**src/rtl/cal_pkg.sv**
```systemverilog
// -----------------------------------------------------------------------------
// cal_pkg
// Shared calendar definitions for the day-of-year counter and its inverse
// (md_to_doy). The year is fixed at 365 days and has no leap years.
//   MONTHS, DAYS_PER_YEAR : calendar constants
//   doy_t                 : 9-bit day-of-year index (0..364)
//   md_t                  : 7-bit month / date field
//   md2d_state_t          : md_to_doy controller states
//   dim_of()              : month-length table, 0 for illegal months
// -----------------------------------------------------------------------------
package cal_pkg;

  localparam int MONTHS        = 12;
  localparam int DAYS_PER_YEAR = 365;

  typedef logic [8:0] doy_t;
  typedef logic [6:0] md_t;

  typedef enum logic [1:0] {
    IDLE  = 2'd0,
    CHECK = 2'd1,
    ACCUM = 2'd2,
    DONE  = 2'd3
  } md2d_state_t;

  // Month-length table (non-leap). Months outside 1..12 report 0 days, which
  // makes every date in them fail the range check.
  function automatic logic [4:0] dim_of(input logic [3:0] m);
    logic [4:0] days;
    case (m)
      4'd1:    days = 5'd31;
      4'd2:    days = 5'd28;
      4'd3:    days = 5'd31;
      4'd4:    days = 5'd30;
      4'd5:    days = 5'd31;
      4'd6:    days = 5'd30;
      4'd7:    days = 5'd31;
      4'd8:    days = 5'd31;
      4'd9:    days = 5'd30;
      4'd10:   days = 5'd31;
      4'd11:   days = 5'd30;
      4'd12:   days = 5'd31;
      default: days = 5'd0;
    endcase
    return days;
  endfunction

endpackage

```
**src/rtl/dim_rom.sv**
```systemverilog
// -----------------------------------------------------------------------------
// dim_rom
// Combinational month-length lookup.
//   month : 4-bit month number (legal 1..12)
//   days  : 5-bit number of days in that month, 0 for illegal months
// -----------------------------------------------------------------------------
module dim_rom
  import cal_pkg::*;
(
  input  logic [3:0] month,
  output logic [4:0] days
);

  // Table lookup through the shared package function.
  always_comb begin
    days = dim_of(month);
  end

endmodule

```
**src/rtl/md_to_doy.sv**
```systemverilog
// -----------------------------------------------------------------------------
// md_to_doy
// Converts a month/date pair to the 0-based day-of-year index used by the
// calendar counter (Jan 1 = 0, Dec 31 = 364), non-leap year. A small FSM
// validates the request, then walks the preceding months adding one month
// length per cycle.
//   clk   : clock, rising edge
//   rst   : asynchronous active-low reset
//   req   : request valid, accepted when ready is high
//   month : requested month (legal 1..12)
//   date  : requested day of month (legal 1..days in month)
//   ready : high only in IDLE
//   busy  : inverse of ready
//   done  : one-cycle pulse, doy/err valid
//   doy   : day-of-year result, held until next done
//   err   : request was invalid, held until next done
// -----------------------------------------------------------------------------
module md_to_doy
  import cal_pkg::*;
(
  input  logic       clk,
  input  logic       rst,
  input  logic       req,
  input  logic [6:0] month,
  input  logic [6:0] date,
  output logic       ready,
  output logic       busy,
  output logic       done,
  output logic [8:0] doy,
  output logic       err
);

  md2d_state_t state_r, state_s;
  md_t         m_q, m_s;
  md_t         d_q, d_s;
  doy_t        acc_r, acc_s;
  logic [3:0]  idx_r, idx_s;
  doy_t        doy_r, doy_s;
  logic        err_r, err_s;
  logic        ready_r, busy_r, done_r;

  logic [3:0]  rom_addr_s;
  logic [4:0]  rom_days_s;
  logic        valid_s;

  // CHECK needs the length of the requested month, ACCUM the length of the
  // month being walked; one ROM serves both. For m_q above 15 the low bits
  // alias a real month, but the full-width range test below rejects it.
  always_comb begin
    if (state_r == CHECK) begin
      rom_addr_s = m_q[3:0];
    end else begin
      rom_addr_s = idx_r;
    end
  end

  dim_rom u_dim_rom (
    .month (rom_addr_s),
    .days  (rom_days_s)
  );

  // Request legality on the full 7-bit latched fields.
  always_comb begin
    valid_s = (m_q >= 7'd1) && (m_q <= 7'd12) &&
              (d_q != 7'd0) && (d_q <= {2'b00, rom_days_s});
  end

  // Next-state and next-datapath logic.
  always_comb begin
    state_s = state_r;
    m_s     = m_q;
    d_s     = d_q;
    acc_s   = acc_r;
    idx_s   = idx_r;
    doy_s   = doy_r;
    err_s   = err_r;
    case (state_r)
      IDLE: begin
        if (req) begin
          m_s     = month;
          d_s     = date;
          state_s = CHECK;
        end else begin
          state_s = IDLE;
        end
      end
      CHECK: begin
        if (valid_s) begin
          acc_s   = {2'b00, d_q} - 9'd1;
          idx_s   = 4'd1;
          state_s = ACCUM;
        end else begin
          doy_s   = 9'd0;
          err_s   = 1'b1;
          state_s = DONE;
        end
      end
      ACCUM: begin
        // idx counts the month currently being added; reaching the requested
        // month means all preceding months are already in acc.
        if ({3'b000, idx_r} == m_q) begin
          doy_s   = acc_r;
          err_s   = 1'b0;
          state_s = DONE;
        end else begin
          acc_s   = acc_r + {4'b0000, rom_days_s};
          idx_s   = idx_r + 4'd1;
          state_s = ACCUM;
        end
      end
      DONE: begin
        state_s = IDLE;
      end
      default: begin
        state_s = IDLE;
      end
    endcase
  end

  // State, datapath and registered handshake outputs.
  always_ff @(posedge clk or negedge rst) begin
    if (!rst) begin
      state_r <= IDLE;
      m_q     <= 7'd0;
      d_q     <= 7'd0;
      acc_r   <= 9'd0;
      idx_r   <= 4'd0;
      doy_r   <= 9'd0;
      err_r   <= 1'b0;
      ready_r <= 1'b1;
      busy_r  <= 1'b0;
      done_r  <= 1'b0;
    end else begin
      state_r <= state_s;
      m_q     <= m_s;
      d_q     <= d_s;
      acc_r   <= acc_s;
      idx_r   <= idx_s;
      doy_r   <= doy_s;
      err_r   <= err_s;
      ready_r <= (state_s == IDLE);
      busy_r  <= (state_s != IDLE);
      done_r  <= (state_s == DONE);
    end
  end

  assign ready = ready_r;
  assign busy  = busy_r;
  assign done  = done_r;
  assign doy   = doy_r;
  assign err   = err_r;

endmodule

```
**config.mk**
```make
export PLATFORM = asap7
export DESIGN_NAME = md_to_doy
export DESIGN_NICKNAME = d
export VERILOG_FILES = /design/src/rtl/cal_pkg.sv /design/src/rtl/dim_rom.sv /design/src/rtl/md_to_doy.sv
export SDC_FILE = /design/constraint.sdc
export NUM_CORES = 1
export LEC_CHECK = 0
export BUFFER_PORTS_ARGS = -buffer_cell BUFx2_ASAP7_75t_R
export CAP_MARGIN = 20
export CELL_PAD_IN_SITES_DETAIL_PLACEMENT = 1
export CELL_PAD_IN_SITES_GLOBAL_PLACEMENT = 1
export CORE_MARGIN = 1
export CORE_UTILIZATION = 45
export CORNER = BC
export CTS_CLUSTER_SIZE = 40
export DETAILED_ROUTE_END_ITERATION = 16
export PLACE_DENSITY_LB_ADDON = 0.25
export SLEW_MARGIN = 5
export SYNTH_ARGS = -nofsm -noshare
export SYNTH_HDL_FRONTEND = slang
export SYNTH_HIERARCHICAL = 1
export SYNTH_MINIMUM_KEEP_SIZE = 0
export SYNTH_SLANG_ARGS = --single-unit
```
**constraint.sdc**
```tcl
# times in ps, capacitances in fF
create_clock -name clk -period 420 [get_ports clk]
set_input_delay 21 -clock clk [delete_from_list [all_inputs] [get_ports clk]]
set_output_delay 21 -clock clk [all_outputs]
set_load 2 [all_outputs]
```
---- Yosys cells after proc, flatten, opt, wreduce, memory -nomap -nowiden ----
Memories as Yosys holds them, arrays and structs flattened.
Cells that the tools add are included.
storage, ports and cells
  flip-flop bits (word level) ............. 42
  bits in read-only memories .............. 80
  input port bits ......................... 17
  output and inout port bits .............. 13
  logic and storage cells ................. 54
  memories ................................ 1
memory list
  name             words  bits a word  rd ports  clocked after Yosys merged registers in  write ports  line           RTL
  (no name shown)  16     5            1         0                                        0            cal_pkg.sv:30  case (m)
operators by class
  $add $sub $neg .......................... 3
  order comparisons ....................... 3
  equal/unequal tests ..................... 9
  multiplexer cells ....................... 17
  reductions and logical operators ........ 11
operators by type and width
  operator               count
  $mux W9                4
  $pmux W9 S2            2
  $mux W4                3
  $add A9 B5 Y9          1
  $ne A2 B2 Y1 const B   4
  $pmux W2 S4            1
  $pmux W4 S2            1
  $sub A7 B1 Y8 const B  1
  $eq A4 B7 Y1           1
  $ge A7 B1 Y1 const B   1
  $le A7 B4 Y1 const B   1
  $le A7 B5 Y1           1
  $reduce_bool A7 Y1     1
  $eq A2 B2 Y1 const B   3
  $reduce_and A3 Y1      2
  $mux W1                5
  $add A4 B1 Y4 const B  1
  $logic_not A2 Y1       2
  $reduce_bool A2 Y1     2
  $logic_and A1 B1 Y1    3
  $eq A2 B1 Y1 const B   1
  $pmux W1 S2            1
  $reduce_and A2 Y1      1

---- Longest topological paths before layout ----
An unclocked memory read counts as a cell.
  depth after elaboration ................. 8
  gate-level depth with buffers ........... 15
  mapped depth without buffers ............ 14

---- Cells and area by module ----
The synthesis kept the hierarchy.
modules (own cells, without submodules)
  module     times used  cells each  area an instance (um^2)  seq. area each (um^2)
  md_to_doy  1           274         38.360                   15.921
  dim_rom    1           11          1.035                    0.000

---- Worst setup path after synthesis ----
Ideal clock, no wire load.
  kind .................................... reg-to-reg
  start ................................... reg state_r[0]
  end ..................................... reg acc_r[0]
  library setup time ...................... 15.5 ps
  arrival time ............................ 314.1 ps
  required time ........................... 404.5 ps
  path slack .............................. 90.4 ps
  cell stages (with the launch flop) ...... 16
  buffers on the path ..................... 3
  period minus slack after synthesis ...... 329.6 ps
  cell sequence ........................... DFFASRHQNx1 INVx1 BUFx2 NAND2x1 AOI21x1 AND2x2 OAI21x1 AND2x2 BUFx2 OA211x2 AO21x1 OR3x2 AO21x1 BUFx6f OA211x2 OAI22x1
on the way
  word-level cells in the longest chain between the ends .. 7
  elaborated cells between the ends (all ways) .. 13
  classes of those cells .................. add/sub: 1; order compare: 1; eq/ne: 4; mux: 3; reduce/logical: 3; memory: 1
ends and longest elaborated chain
  element                      line              RTL
  from (decl)                  md_to_doy.sv:33   md2d_state_t state_r, state_s;
  from (signal assigned)       md_to_doy.sv:134  state_r <= state_s;
  $eq A2 B1 Y1                 md_to_doy.sv:50   if (state_r == CHECK) begin
  $mux W4                      md_to_doy.sv:50
  named net rom_addr_s[3]      md_to_doy.sv:42   logic [3:0] rom_addr_s;
  $mem_v2 Z16 W5               -
  named net rom_days_s[2]      md_to_doy.sv:43   logic [4:0] rom_days_s;
  $le A7 B5 Y1                 md_to_doy.sv:65   (d_q != 7'd0) && (d_q <= {2'b00, rom_days_s});
  $logic_and A1 B1 Y1          md_to_doy.sv:65
  $ne A2 B2 Y1 (no line)       -
  $reduce_and A3 Y1 (no line)  -
  to (signal assigned)         md_to_doy.sv:137  acc_r <= acc_s;
  to (decl)                    md_to_doy.sv:36   doy_t acc_r, acc_s;
The timed path passes the listed nets, and every way through them passes these cells. The select of a mux whose other input is x is not followed.
A chain may end at the register's enable or synchronous reset.

---- Final worst setup path ----
  start ................................... reg state_r[0]
  end ..................................... reg acc_r[5]
on the way
  word-level cells in the longest chain between the ends .. 7
  elaborated cells between the ends (all ways) .. 13
  classes of those cells .................. add/sub: 1; order compare: 1; eq/ne: 4; mux: 3; reduce/logical: 3; memory: 1
ends and longest elaborated chain
  element                                                                line
  $eq A2 B1 Y1 (*)                                                       md_to_doy.sv:50
  $mux W4 (*)                                                            md_to_doy.sv:50
  named net rom_addr_s[2]                                                md_to_doy.sv:42
  $mem_v2 Z16 W5 (*)                                                     -
  named net rom_days_s[2]                                                md_to_doy.sv:43
  parallel branches: the longest is 4 deep, another holds $add A9 B5 Y9  -
Mark *: on every way through the listed nets, which the timed path passes. The select of a mux whose other input is x is not followed.

==> flow_metrics.py <==
metrics = {
    "logic_synthesis": {
        "synthTopCellsByCount": "DFFASRHQNx1, AO21x1, INVx1",
        "yosysTopAreaCell": "DFFASRHQNx1",
        "synth_area_leaders": "DFFASRHQNx1, AO21x1, NOR2x1",
        "yosys.cell_count.top_type": "DFFASRHQNx1",
        "ys_types": 36,
        "postSynthAreaPerCell_um2": 0.138,
        "ys.flop_type": "DFFASRHQNx1",
        "synth_seq_area_share": 0.404,
        "synth_seq_cells": 42,
        "async_reset_ff_frac": 1.00,
        "synth.top_cell.area_share": 0.404,
        "netlist_instances": 285,
        "ys.warnings.count": 33,
        "netlist_area_um2": 39.4,
    },
    "drt": {
        "routed_wl_um": 787,
        "dr.pass1.iters": 2,
        "via_count": 2849,
        "drtIter0Drc": 57,
        "remaining_drc_errors": 0,
        "drtAntennaViolNets": 0,
        "wl_per_cell_um": 1.78,
        "avgViaCountPerCell": 6.43,
    },
    "timing": {
        "max_slew_margin": 0.403,
        "finalSetupViolCount": 0,
        "min_period_over_period": 0.905,
        "hold_viol_final": 0,
        "final.setup_skew_ps": 3.72,
        "finalCriticalPeriod_ps": 380,
        "fmax_mhz": 2630,
        "tightest_slew_ps": 191,
        "slew_viol_final": 0,
        "timing.setup.tns_ps": 0,
        "rsz0062_at_grt": "no",
    },
    "floorplanning": {
        "row_count": 34,
        "dieArea_um2": 129,
        "chipWidth_um": 11.4,
        "core_region_area_um2": 85.3,
        "start_util": 0.462,
        "die_h_um": 11.4,
        "pin_count": 30,
    },
    "power": {
        "p_total_mw": 1.18,
        "p_leak_nw": 22.5,
        "power_density_nw_per_um2": 25300,
        "peakVddDrop_mv": 5.43,
    },
    "min_path": {
        "hold_path.class": "in -> async",
    },
    "final_layout": {
        "finalNonFillerCells": 443,
        "utilization": 0.545,
        "nNetsFinal": 392,
        "fin_area_um2": 46.5,
        "drive_above_1_share": 0.328,
        "syn_to_final_growth_pct": 18.1,
        "antenna_cells": 0,
        "fillerInstances": 624,
    },
    "worst_setup_path": {
        "crit_type": "reg -> reg",
        "start_kind": "flip-flop",
        "cp_data_required_time_ps": 447,
        "timing.critical_path.mode_cell": "AND2x2",
        "crit_path_max_incr_delay_ps": 47,
        "critPathMaxFanout": 14,
        "cp.arrival_ps": 407,
        "cp_top_family": "simple AND/OR/NAND/NOR gates",
        "end_kind": "flip-flop",
        "crit_slowest_cell": "DFFASRHQNx1",
        "worst-path-buf-inv": 1,
        "crit_chain": "INVx1 -> AND2x2 -> NAND2x1 -> OA21x2 -> AND2x2 -> OAI21x1 -> AND2x2 -> OA211x2 -> AO21x1 -> OR3x2 -> AO21x1 -> NAND2x1 -> OA22x2",
    },
    "status": {
        "status": "completed",
    },
    "clock_network": {
        "htree_levels": 2,
        "clock_path_buffers": 2,
        "clock_sinks": 42,
        "cts_made_buffers": 5,
        "clk_pin_slew_worst_paths_ps": 29,
        "cts_tree": "done",
        "cts_resized": 0,
        "clock_latency_ps": 40,
        "cts_root_buf": "BUFx2",
    },
    "flow_run": {
        "cap_viol_max_count": 0,
    },
    "grt": {
        "grt_first_pass_wirelength_um": 1250,
        "grt.m4_usage": 0.0252,
        "grt-busiest-layer": "M2",
        "grt_util_m3": 0.164,
        "grt.overflow.total": 0,
        "gr-usage-m2": 0.167,
        "grt_max_degree": 43,
        "grt_pass1_vias": 2626,
        "track_usage": 0.0770,
    },
    "placed_design": {
        "placed_area_um2": 44.1,
        "place_inst": 410,
        "io_buffers": 29,
        "place_congestion": 0.594,
        "place_hpwl_um": 558,
    },
}
-- cell families (layout without fill, tap and decap cells) --
logic type                 count (synthesis)  count (layout)  share of synthesized area
AOI/OAI and AO/OA                         90              90                      0.256
xor gates and xnor gates                  10              10                     0.0407
adders and majority gates                  2               2                    0.00851
buffers and inverters                     50              99                     0.0755
DFF                                       42              42                      0.404
other                                      1              42                    0.00111
and+or+nand+nor                           90              90                      0.214
-- routing by layer --
| metal | routed length [um] | vias up |
|---|---|---|
| M1 | - | 1115 |
| M2 | 299 | 1604 |
| M3 | 406 | 113 |
| M4 | 63 | 17 |
| M5 | 17 | 0 |
| M6 | 0 | 0 |
| M7 | 0 | - |
-- worst paths after layout --
kind | slack (ps) | startpoint | cells after the start | endpoint
worst max-delay path | 40 | state_r[0]$_DFF_PN0_ | 13 | acc_r[5]$_DFFE_PN0P_
worst min-delay path | 1 | rst | 1 | d_q[1]$_DFFE_PN0P_
worst max register to register | 40 | state_r[0]$_DFF_PN0_ | 13 | acc_r[5]$_DFFE_PN0P_
worst min register to register | 39 | doy[4]$_DFFE_PN0P_ | 1 | doy[4]$_DFFE_PN0P_
max in group asynchronous | 359 | rst | 1 | ready$_DFF_PN1_
min in group clk | 3 | month[2] | 3 | m_q[2]$_DFFE_PN0P_
-- sequential cells by signal (all words and copies together), names as in the netlist --
name	flops
acc_r	9
busy	1
d_q	7
done	1
doy	9
err	1
idx_r	4
m_q	7
ready	1
state_r	2
-- where the power goes --
part	leakage (nW)	internal, mW	switching (mW)
Combinational	17.4	0.397	0.386
Sequential	4.74	0.232	0.0870
Clock	0.353	0.0236	0.0502
-- layout make-up --
type                       instances  area (um2)  share of cell area
sequential                        42        15.9               0.342
inverter                          33        1.44              0.0310
tie                               42        1.84              0.0395
clock buffer                       7       0.510              0.0110
clock inverter                     1      0.0729             0.00157
tap                               68        1.98              0.0426
timing repair buffer              58        4.29              0.0922
multi-input combinational        192        20.5               0.440
-- stage by stage --
step	hold slack [ps]	worst slack, ps
final	1.30	39.8
after global routing	0.234	26.0
after CTS	0.655	42.4
after detailed placement	36.0	45.1
after global placement	35.6	52.9
after floorplan	-4.79	90.4
-- cell usage in the layout, fill, tap and decap left out, types with 10 or more instances in the layout --
cell	count
INVx1	33
NAND2x1	14
DFFASRHQNx1	42
TIEHIx1	42
NOR2x1	21
OA21x2	17
AND2x2	10
AO21x1	35
AND3x1	18
BUFx2	61
-- what timing repair did --
action	in CTS	in global routing
setup buffers	0	0
hold buffers	14	11
hold endpoints to repair	14	11
(Power assumes the default switching activity.)
